--- src/rtl/csa_frame_accumulator.sv ---
// Packs a W-bit operand stream into groups of four, reduces each group through a
// carry-save tree plus a ripple stage, and accumulates group sums into a frame total.
module csa_frame_accumulator #(
    parameter int W      = 4,
    parameter int GROUPS = 4,    // must be >= 1 and a power of two
    localparam int GW    = W + 2,
    localparam int ACC_W = W + 2 + $clog2(GROUPS)
) (
    input  logic             clk,
    input  logic             rst_n,
    input  logic             in_valid,
    input  logic [W-1:0]     in_data,
    input  logic             in_last,
    output logic             in_ready,
    output logic             out_valid,
    output logic [ACC_W-1:0] out_sum,
    input  logic             out_ready,
    output logic             busy,
    output logic [1:0]       dbg_state_o
);

    localparam int GCW = $clog2(GROUPS) + 1;

    // Handshakes: a transfer happens on a rising edge where valid && ready are both
    // high. in_ready and out_valid come from registers only, so neither depends
    // combinationally on in_valid or out_ready.
    typedef enum logic [1:0] {
        ST_COLLECT = 2'd0,
        ST_ADD     = 2'd1,
        ST_DONE    = 2'd2
    } state_e;

    state_e           state_q;
    logic [W-1:0]     slot_q [4];
    logic [1:0]       slot_cnt_q;
    logic [GCW-1:0]   grp_cnt_q;
    logic             last_seen_q;
    logic [ACC_W-1:0] acc_q;
    logic             in_ready_q;
    logic             out_valid_q;
    logic             busy_q;

    logic [GW-1:0] op0, op1, op2, op3;
    logic [GW-1:0] s1_sum, s1_cry, s2_sum, s2_cry, grp_sum;

    function automatic logic [GW-1:0] ripple_add(input logic [GW-1:0] a,
                                                 input logic [GW-1:0] b);
        logic          c;
        logic [GW-1:0] s;
        c = 1'b0;
        s = '0;
        for (int i = 0; i < GW; i++) begin
            s[i] = a[i] ^ b[i] ^ c;
            c    = (a[i] & b[i]) | (c & (a[i] ^ b[i]));
        end
        return s;
    endfunction

    assign op0 = GW'(slot_q[0]);
    assign op1 = GW'(slot_q[1]);
    assign op2 = GW'(slot_q[2]);
    assign op3 = GW'(slot_q[3]);

    // Two 3:2 stages then one carry-propagate add; the true sum fits in GW bits,
    // so dropping carries shifted past the MSB loses nothing.
    assign s1_sum  = op0 ^ op1 ^ op2;
    assign s1_cry  = ((op0 & op1) | (op0 & op2) | (op1 & op2)) << 1;
    assign s2_sum  = s1_sum ^ s1_cry ^ op3;
    assign s2_cry  = ((s1_sum & s1_cry) | (s1_sum & op3) | (s1_cry & op3)) << 1;
    assign grp_sum = ripple_add(s2_sum, s2_cry);

    always_ff @(posedge clk or negedge rst_n) begin
        if (!rst_n) begin
            state_q     <= ST_COLLECT;
            for (int i = 0; i < 4; i++) slot_q[i] <= '0;
            slot_cnt_q  <= '0;
            grp_cnt_q   <= '0;
            last_seen_q <= 1'b0;
            acc_q       <= '0;
            in_ready_q  <= 1'b1;
            out_valid_q <= 1'b0;
            busy_q      <= 1'b0;
        end else begin
            case (state_q)
                ST_COLLECT: begin
                    if (in_valid) begin
                        slot_q[slot_cnt_q] <= in_data;
                        slot_cnt_q         <= slot_cnt_q + 2'd1;
                        busy_q             <= 1'b1;
                        if (in_last) last_seen_q <= 1'b1;
                        if (slot_cnt_q == 2'd3 || in_last) begin
                            state_q    <= ST_ADD;
                            in_ready_q <= 1'b0;
                        end
                    end
                end
                ST_ADD: begin
                    acc_q      <= acc_q + ACC_W'(grp_sum);
                    grp_cnt_q  <= grp_cnt_q + GCW'(1);
                    slot_cnt_q <= '0;
                    for (int i = 0; i < 4; i++) slot_q[i] <= '0;
                    if (last_seen_q || (grp_cnt_q + GCW'(1) == GCW'(GROUPS))) begin
                        state_q     <= ST_DONE;
                        out_valid_q <= 1'b1;
                    end else begin
                        state_q    <= ST_COLLECT;
                        in_ready_q <= 1'b1;
                        busy_q     <= 1'b0;
                    end
                end
                ST_DONE: begin
                    if (out_ready) begin
                        acc_q       <= '0;
                        grp_cnt_q   <= '0;
                        last_seen_q <= 1'b0;
                        state_q     <= ST_COLLECT;
                        out_valid_q <= 1'b0;
                        in_ready_q  <= 1'b1;
                        busy_q      <= 1'b0;
                    end
                end
                default: begin
                    state_q     <= ST_COLLECT;
                    in_ready_q  <= 1'b1;
                    out_valid_q <= 1'b0;
                    busy_q      <= 1'b0;
                end
            endcase
        end
    end

    assign in_ready    = in_ready_q;
    assign out_valid   = out_valid_q;
    assign out_sum     = acc_q;
    assign busy        = busy_q;
    assign dbg_state_o = state_q;

    a_ready_valid_excl: assert property (@(posedge clk) disable iff (!rst_n)
        !(in_ready && out_valid));
    a_out_hold: assert property (@(posedge clk) disable iff (!rst_n)
        (out_valid && !out_ready) |=> (out_valid && $stable(out_sum)));
    a_busy_collect: assert property (@(posedge clk) disable iff (!rst_n)
        (state_q == ST_COLLECT) |-> (busy == (slot_cnt_q != 2'd0)));

endmodule
--- config.mk ---
export PLATFORM = ihp-sg13g2
export DESIGN_NAME = csa_frame_accumulator
export DESIGN_NICKNAME = d
export VERILOG_FILES = /design/src/rtl/csa_frame_accumulator.sv
export SDC_FILE = /design/constraint.sdc
export NUM_CORES = 1
export LEC_CHECK = 0
export BUFFER_PORTS_ARGS = -buffer_cell sg13g2_buf_4
export CAP_MARGIN = 20
export CORE_MARGIN = 30
export CORE_UTILIZATION = 58
export CTS_CLUSTER_DIAMETER = 40
export DETAILED_ROUTE_END_ITERATION = 6
export PLACE_DENSITY = 0.88
export SYNTH_ARGS = -nofsm -noshare
export SYNTH_HDL_FRONTEND = slang
export SYNTH_SLANG_ARGS = --single-unit
--- constraint.sdc ---
create_clock -name clk -period 2.78 [get_ports clk]
set_input_delay 0.139 -clock clk [delete_from_list [all_inputs] [get_ports clk]]
set_output_delay 0.139 -clock clk [all_outputs]
set_load 0.02 [all_outputs]
[Word level (Yosys, flattened, before mapping)]
Cells that the tools add are included.
Storage, ports and cells
  output and inout bits: 13
  input bits: 9
  register bits after elaboration: 35
Cells by class
  eq/ne operators: 10
  reduce and logical (&&, ||, !) cells: 14
  bitwise operators: 35
  order comparisons: 2
  $add $sub $neg: 3
  muxes and demuxes: 30
Operators by type and width (number)
  one-hot mux 16 bit (2 select lines): 1
  AND 4 bit: 4
  bitwise mux 16 bit: 1
  2-to-1 mux 16 bit: 1
  one-hot mux 8 bit (2 select lines): 1
  != test 2 bit, second input constant: 6
  2-to-1 mux 1 bit: 10
  2-to-1 mux 2 bit: 5
  one-hot mux 1 bit (3 select lines): 3
  AND reduction 3 bit: 3
  adder 8 x 6 -> 8 bit: 1
  demux 4 bit (select 2 bit): 1
  2-to-1 mux 8 bit: 1
  OR 4 bit: 2
  AND reduction 4 bit: 2
  bitwise XOR 1 bit: 8
  bitwise XOR 4 bit: 2
  AND 1 bit: 7
  one-hot mux 2 bit (3 select lines): 1
  one-hot mux 3 bit (2 select lines): 1
  nonzero test 2 bit: 3
  AND 4 x 5 -> 5 bit: 1
  AND 5 x 4 -> 5 bit: 1
  OR 5 x 4 -> 5 bit: 1
  other kinds (22): 27

[Logic depth before layout (Yosys ltp)]
Gate-level depths: netlist of the first run.
  depth after elaboration: 16
  gate-level depth with buffers: 12
  gate-level depth less buffers: 11

[Worst setup path after synthesis of the first run]
OpenSTA, ideal clock, no wires.
  path type: flip-flop to flip-flop
  start point: register slot_q (netlist bit op0[1])
  end point: register acc_q[5] (netlist: out_sum[5])
  buffers on the path: 0
  clock period less this slack: 1903 ps
  cell stages (with the launch flop): 12
  required time: 2642 ps
  arrival: 1764 ps
  setup slack: 877 ps
  path through: dfrbpq_1 > xnor2_1 > xnor2_1 > xor2_1 > and3_1 > a221oi_1 > nand2_1 > a221oi_1 > nor2_1 > o21ai_1 > nand4_1 > a221oi_1
On the way
  word-level cells in the longest chain between the ends: 15
  elaborated cells between the ends (all ways): 31
RTL lines
  start: declaration: RTL line 34  | logic [W-1:0] slot_q [4];
  start signal: indexed assignment: RTL line 87  | slot_q[slot_cnt_q] <= in_data;
  AND 4 bit or bitwise XOR 4 bit (tied branches): RTL line 67, 66
  OR 4 bit or bitwise XOR 4 bit (tied branches): RTL line 67, 66
  OR 4 bit (tied with other cells): RTL line 67  | assign s1_cry = ((op0 & op1) | (op0 & op2) | (op1 & op2)) << 1;
  bitwise XOR 4 x 5 -> 5 bit or OR 5 x 4 -> 5 bit (tied branches): RTL line 68, 69
  bitwise XOR 5 x 4 -> 5 bit or OR 5 bit (tied branches): RTL line 68, 69
  bitwise XOR 1 bit: RTL line 53, 54
  AND 1 bit: RTL line 54  | c = (a[i] & b[i]) | (c & (a[i] ^ b[i]));
  OR 1 bit: RTL line 54
  AND 1 bit: RTL line 54
  OR 1 bit: RTL line 54
  AND 1 bit: RTL line 54
  OR 1 bit: RTL line 54
  bitwise XOR 1 bit: RTL line 53  | s[i] = a[i] ^ b[i] ^ c;
  adder 8 x 6 -> 8 bit (*): RTL line 98  | acc_q <= acc_q + ACC_W'(grp_sum);
  one-hot mux 8 bit (2 select lines) (*): RTL line 84  | case (state_q)
  end signal: assignment: RTL line 98
  end: declaration: RTL line 38  | logic [ACC_W-1:0] acc_q;
Mark *: on every way between the ends. The rest lies on a longest branch, timed or not.
A chain may end at the register's enable or synchronous reset.

[Worst setup path in the final report of the first run]
  start point: register slot_q (netlist bit op1[0])
  end point: register acc_q[5] (netlist: out_sum[5])
On the way
  word-level cells in the longest chain between the ends: 16
  elaborated cells between the ends (all ways): 29
RTL lines
  AND 4 bit: RTL line 67
  OR 4 bit (2 in a row): RTL line 67
  AND 4 x 5 -> 5 bit: RTL line 69  | assign s2_cry = ((s1_sum & s1_cry) | (s1_sum & op3) | (s1_cry & op3)) << 1;
  OR 5 x 4 -> 5 bit: RTL line 69
  OR 5 bit: RTL line 69
  bitwise XOR 1 bit: RTL line 53, 54
  AND 1 bit: RTL line 54
  OR 1 bit: RTL line 54
  AND 1 bit: RTL line 54
  OR 1 bit: RTL line 54
  AND 1 bit: RTL line 54
  OR 1 bit: RTL line 54
  bitwise XOR 1 bit: RTL line 53
  adder 8 x 6 -> 8 bit (*): RTL line 98
  one-hot mux 8 bit (2 select lines) (*): RTL line 84
Marks and branches as above.

==> flow_summary.yaml, run 1 <==
worst_setup_path:
  critPathCaptureType: "register"
  cp_slowest_cell: "o21ai_1"
  criticalPathCategory: "reg -> reg"
  crit_required_ns: 2.87
  start_kind: "register"
  cp_data_arrival_time_ns: 2.37
  cp_max_fo: 8
  timing.critical_path.mode_cell: "a221oi_1"
  crit_chain: "buf_1 -> xnor2_1 -> xnor2_1 -> a21o_1 -> nand3_1 -> a221oi_1 -> nand2_1 -> a221oi_1 -> nor2_1 -> o21ai_1 -> nand4_1 -> a221oi_1"
  slowest_delay_ns: 0.23
global_route:
  grt_max_degree: 9
  grt_overflow: 0
  grt_use_total_pct: 5.00
  grt_pass1_wl_mm: 13.1
  grt_pass1_vias: 2257
  antenna_found_initial: 0
sta:
  timing.final.crit_share_pct: 81.9
  rsz0062_at_grt: "no"
  setup_violations: 0
  drv_fanout: 0
  maxSlewViolCount: 0
  slew-limit-headroom_pct: 86.3
  fin_crit_ns: 2.28
  whs_ns: 0.103
  setup_tns_ns: 0
  fmax_mhz: 439
  worst-slew-pin-transition_ns: 0.343
  fin_worst_skew_ns: 0.00834
  hold_viol_final: 0
  setup_ws_ns: 0.502
cells_and_area:
  fill_cells: 411
  drive_gt1_share_pct: 9.50
  syn_to_final_growth_pct: 8.42
  final_core_util_pct: 64.8
  multi_input_area_um2: 2550
  nets: 385
  seq_area_um2: 1710
  antenna_cells: 0
clocking:
  cts_sinks: 35
  post_cts_resize_count: 0
  numCtsBuffers: 9
  insertion_delay_ns: 0.22
  cts_root_buf: "buf_4"
  postCtsSetupBuffers: 0
  cts.path.max_buffers: 2
  hold_buffers: 0
  clk_pin_slew_ns: 0.04
  h-tree-depth: 3
  cts_tree: "built"
routing:
  ant_nets: 0
  routed_wl_mm: 8.03
  via_per_inst: 6.31
  wire_per_inst_um: 21.2
  drc: 0
  first_pass_iters: 4
  drtIter0Drc: 173
  vias: 2392
synthesis:
  syn_area_per_cell_um2: 13.7
  netlist_instances: 337
  ys.flop_type: "dfrbpq_1"
  synth_seq_cells: 35
  synthesis.nets: 346
  yosysWarnings: 1
  synth_area_um2: 4610
  synth-seq-area-share_pct: 37.2
  ys_types: 30
pwr:
  power_density_nw_per_um2: 562
  ir_drop_mv: 3.89
  leakagePower_nw: 192
flow_run:
  max-cap-violations: 0
placed_design:
  gp_congestion: 0.483
  port_buffers: 21
  place_ws_ns: 0.534
  dp.final_hpwl_mm: 6.29
floorplan:
  ioPinCount: 22
  fp.dieH_um: 149
  coreArea_um2: 7720
  die-area_um2: 22300
  start_util_pct: 59.7
  taps: 0
  rows: 23
  die_x_um: 149
worst_hold_path:
  hold_class: "in -> reg"
status:
  status: "complete, no violations"
worst max-delay path, delay by kind of cell, from the launching register on:
family / cells / cell delay [ns]
compound gates: 5 / 0.97
xor+xnor: 2 / 0.35
buf+inv: 1 / 0.18
flops: 1 / 0.21
simple gates: 4 / 0.46
area by class of cell:
class | count | share of cell area, %
Clock buffer | 9 | 2.61
Sequential cell | 35 | 34.3
Multi-Input combinational cell | 267 | 50.9
Timing Repair Buffer | 45 | 9.58
Clock inverter | 5 | 0.544
Inverter | 18 | 2.03
flip-flops by register name, summed over array words and instances, names as in the netlist:
signal       flops
busy             1
op0              4
grp_cnt_q        3
dbg_state_o      2
last_seen_q      1
slot_cnt_q       2
in_ready         1
out_sum          8
op1              4
op3              4
out_valid        1
op2              4
metrics by stage:
| step | instances | area [um2] | total power [mW] |
|---|---|---|---|
| 2_1_floorplan | 337 | 4610 | 2.30 |
| 3_3_place_gp | 365 | 4840 | 2.50 |
| 3_5_place_dp | 365 | 4840 | 2.56 |
| 4_1_cts | 379 | 5000 | 2.81 |
| 5_1_grt | 379 | 5000 | 3.03 |
| 6_report | 379 | 5000 | 2.81 |
layout by cell type, fill, tap and decap left out, types with 9 or more instances in the layout:
| cell | count |
|---|---|
| a21oi_1 | 48 |
| nand3_1 | 10 |
| o21ai_1 | 39 |
| nor2_1 | 37 |
| nand2_1 | 38 |
| dfrbpq_1 | 35 |
| buf_1 | 24 |
| xnor2_1 | 16 |
| nor3_1 | 12 |
| and3_1 | 9 |
| inv_1 | 21 |
| a221oi_1 | 11 |
| and2_1 | 9 |
| buf_4 | 30 |
where the power goes:
group | total [mW] | internal, mW | switching (mW)
logic | 1.50 | 0.610 | 0.887
clock network | 0.247 | 0.124 | 0.123
registers | 1.06 | 0.937 | 0.127
cells in the mapped netlist, types with 3 or more instances:
library cell | number | area share [%]
or2_1 | 6 | 1.2
nor3_1 | 12 | 2.4
xor2_1 | 3 | 0.94
nor2_1 | 37 | 5.8
a21o_1 | 6 | 1.7
a21oi_1 | 48 | 9.4
dfrbpq_1 | 35 | 37
a22oi_1 | 4 | 0.94
inv_1 | 16 | 1.9
xnor2_1 | 16 | 5.0
nand2_1 | 38 | 6.0
and3_1 | 9 | 2.5
and2_1 | 9 | 1.8
nand4_1 | 4 | 0.94
nor2b_1 | 6 | 1.2
buf_1 | 7 | 1.1
a221oi_1 | 11 | 3.5
buf_8 | 7 | 3.6
o21ai_1 | 39 | 7.7
nand3_1 | 10 | 2.0
cells by family (layout without fill, tap and decap cells):
kind of cell	Yosys count	after routing	synth area share, %
multiplexers	1	1	0.393
AO/OA/AOI/OAI	108	108	23.2
flip-flops	35	35	37.2
buffers and inverters	35	77	7.59
XOR/XNOR	19	19	5.98
AND/OR/NAND/NOR	139	139	25.7
worst paths after layout:
| path | start | depth (start not counted) | endpoint | slack [ns] |
|---|---|---|---|---|
| hold / removal | in_last | 3 | dbg_state_o[0]$_DFFE_PN0P_ | 0.10 |
| setup / recovery | op1[0]$_DFFE_PN0P_ | 12 | out_sum[5]$_DFFE_PN0P_ | 0.50 |
| setup reg to reg | op1[0]$_DFFE_PN0P_ | 12 | out_sum[5]$_DFFE_PN0P_ | 0.50 |
| min in group asynchronous | rst_n | 1 | op1[1]$_DFFE_PN0P_ | 0.11 |
| max in group asynchronous | rst_n | 4 | out_sum[1]$_DFFE_PN0P_ | 1.96 |
| hold reg to reg | last_seen_q$_DFFE_PN0P_ | 2 | last_seen_q$_DFFE_PN0P_ | 0.32 |
per-layer routing:
metal | vias up | GRT usage, % | routed length (um)
Metal2 | 1056 | 13.4 | 4650
Metal3 | 57 | 7.19 | 3120
Metal5 | - | 0 | 0
Metal1 | 1279 | - | -
Metal4 | 0 | 0.0615 | 257
Power figures use the tool's default switching activity.
==> inputs of run 2 (changes only) <==
==> constraint.sdc (replaced) <==
create_clock -name clk -period 2.2 [get_ports clk]
set_input_delay 0.11 -clock clk [delete_from_list [all_inputs] [get_ports clk]]
set_output_delay 0.11 -clock clk [all_outputs]
set_load 0.02 [all_outputs]
==> flow_summary.yaml, run 2 (same netlist as run 1, synthesis figures left out) <==
status:
  status: "complete, no violations"
worst_setup_path:
  cp_data_arrival_time_ns: 2.18
  rrSetupSlack_ns: 0.1
  r2r_cells: 12
  criticalPathCategory: "reg -> reg"
  cp_max_fo: 5
  crit_required_ns: 2.28
  start_kind: "register"
  reg2reg_from: "op0[2]$_DFFE_PN0P_"
  critPathCaptureType: "register"
  worstReg2RegEnd: "out_sum[6]$_DFFE_PN0P_"
floorplan:
  start_util_pct: 59.7
  taps: 0
  ioPinCount: 22
  fp.dieH_um: 149
  rows: 23
  die_x_um: 149
  die-area_um2: 22300
  coreArea_um2: 7720
routing:
  wl_metal3_mm: 3.26
  first_pass_iters: 4
  drc: 0
  wl_metal4_um: 417
  ant_nets: 0
  via_per_inst: 6.39
  wire_per_inst_um: 22.1
  drtIter0Drc: 181
  wl_metal2_mm: 4.93
  routed_wl_mm: 8.61
  vias: 2491
cells_and_area:
  multi_input_area_um2: 2550
  syn_to_final_growth_pct: 10.3
  mostFrequentLayoutCell: "a21oi_1"
  antenna_cells: 0
  drive_gt1_share_pct: 10.3
  final_cells: 390
  seq_area_um2: 1720
  fill_cells: 405
  stdcell_area_um2: 5090
  nets: 396
  final_cell_mix: "48 x a21oi_1, 39 x o21ai_1, 38 x nand2_1, 37 x nor2_1, 34 x dfrbpq_1"
  largest_reg_flops: 8
global_route:
  antenna_found_initial: 0
  grt_max_degree: 9
  grt_use_total_pct: 5.29
  grt_overflow: 0
  grt_pass1_wl_mm: 13.7
  grt_pass1_vias: 2284
sta:
  rsz0062_at_grt: "yes"
  timing.final.crit_share_pct: 95.5
  fmax_mhz: 476
  whs_ns: 0.0789
  fin_crit_ns: 2.10
  drv_fanout: 0
  fin_worst_skew_ns: 0.00680
  hold_viol_final: 0
  worst-slew-pin-transition_ns: 0.355
  maxSlewViolCount: 0
  slew-limit-headroom_pct: 85.8
  setup_violations: 0
clocking:
  cts_root_buf: "buf_4"
  clk_pin_slew_ns: 0.05
  cts.path.max_buffers: 2
  numCtsBuffers: 9
  insertion_delay_ns: 0.22
  cts_tree: "built"
  h-tree-depth: 3
  cts_sinks: 35
worst_hold_path:
  hold_class: "in -> async"
placed_design:
  place_area_um2: 4860
  dp.final_hpwl_mm: 6.64
  place_inst: 367
  gp_congestion: 0.482
  port_buffers: 21
pwr:
  leakagePower_nw: 190
  ir_drop_mv: 5.94
  power_density_nw_per_um2: 732
flow_run:
  max-cap-violations: 0
==> run 2: changes by cell type in the layout (fill, tap and decap cells not counted), sizes merged <==
| cell | before | now |
|---|---|---|
| buf | 54 | 65 |
==> run 2: worst max path at each step <==
stage | startpoint | to | slack [ns] | depth (start not counted)
final | op0[2]$_DFFE_PN0P_ | out_sum[6]$_DFFE_PN0P_ | 0.1 | 12
after global routing | op0[2]$_DFFE_PN0P_ | out_sum[5]$_DFFE_PN0P_ | -0.03 | 13
after CTS | op0[1]$_DFFE_PN0P_ | out_sum[5]$_DFFE_PN0P_ | 0.05 | 11
after detailed placement | op0[1]$_DFFE_PN0P_ | out_sum[6]$_DFFE_PN0P_ | 0.05 | 11
after global placement | op0[1]$_DFFE_PN0P_ | out_sum[5]$_DFFE_PN0P_ | 0.16 | 11
after floorplan | op0[1]$_DFFE_PN0P_ | out_sum[5]$_DFFE_PN0P_ | 0.30 | 11
==> run 2: layout make-up <==
| class | count | share of cell area (%) |
|---|---|---|
| Clock inverter | 5 | 0.535 |
| Inverter | 18 | 2.00 |
| Multi-Input combinational cell | 267 | 50.1 |
| Timing Repair Buffer | 56 | 11.1 |
| Sequential cell | 35 | 33.7 |
| Clock buffer | 9 | 2.57 |
==> run 2: per-stage QoR <==
stage	utilization [%]	setup slack [ns]	TNS [ns]	power [mW]
after floorplan	-	0.297	0	2.91
after CTS	65.0	0.0463	0	3.60
after global routing	65.9	-0.0251	-0.0549	3.99
after detailed placement	62.9	0.0521	0	3.27
after global placement	62.9	0.162	0	3.16
final	65.9	0.0999	0	3.73
==> run 2: per-layer routing <==
layer / track usage, % / part of all wire, % / up-vias
Metal5: 0 / 0 / -
Metal4: 0 / 4.8 / 0
Metal3: 7.21 / 38 / 80
Metal2: 14.8 / 57 / 1112
Metal1: - / - / 1299
==> run 2: critical path, stage by stage, from the launching register on <==
cell	delay (ns)
dfrbpq_1	0.23
xnor2_1	0.13
xnor2_1	0.18
buf_2	0.13
nor2_1	0.06
o21ai_1	0.23
buf_1	0.14
a21o_1	0.13
nand3_1	0.10
o21ai_1	0.16
nand3_1	0.19
and2_1	0.13
a221oi_1	0.15
==> run 2: power breakdown <==
part           total [mW]  switching (mW)  internal, mW
clock network       0.317           0.160         0.157
registers            1.37           0.188          1.19
logic                2.04            1.19         0.849
==> run 2: timing repair <==
action                                  CTS  global route
resized for setup                         0             1
endpoints found under the hold margin     0             0
setup buffers                             0             9
endpoints found under the setup margin    0             3
hold buffers                              0             0
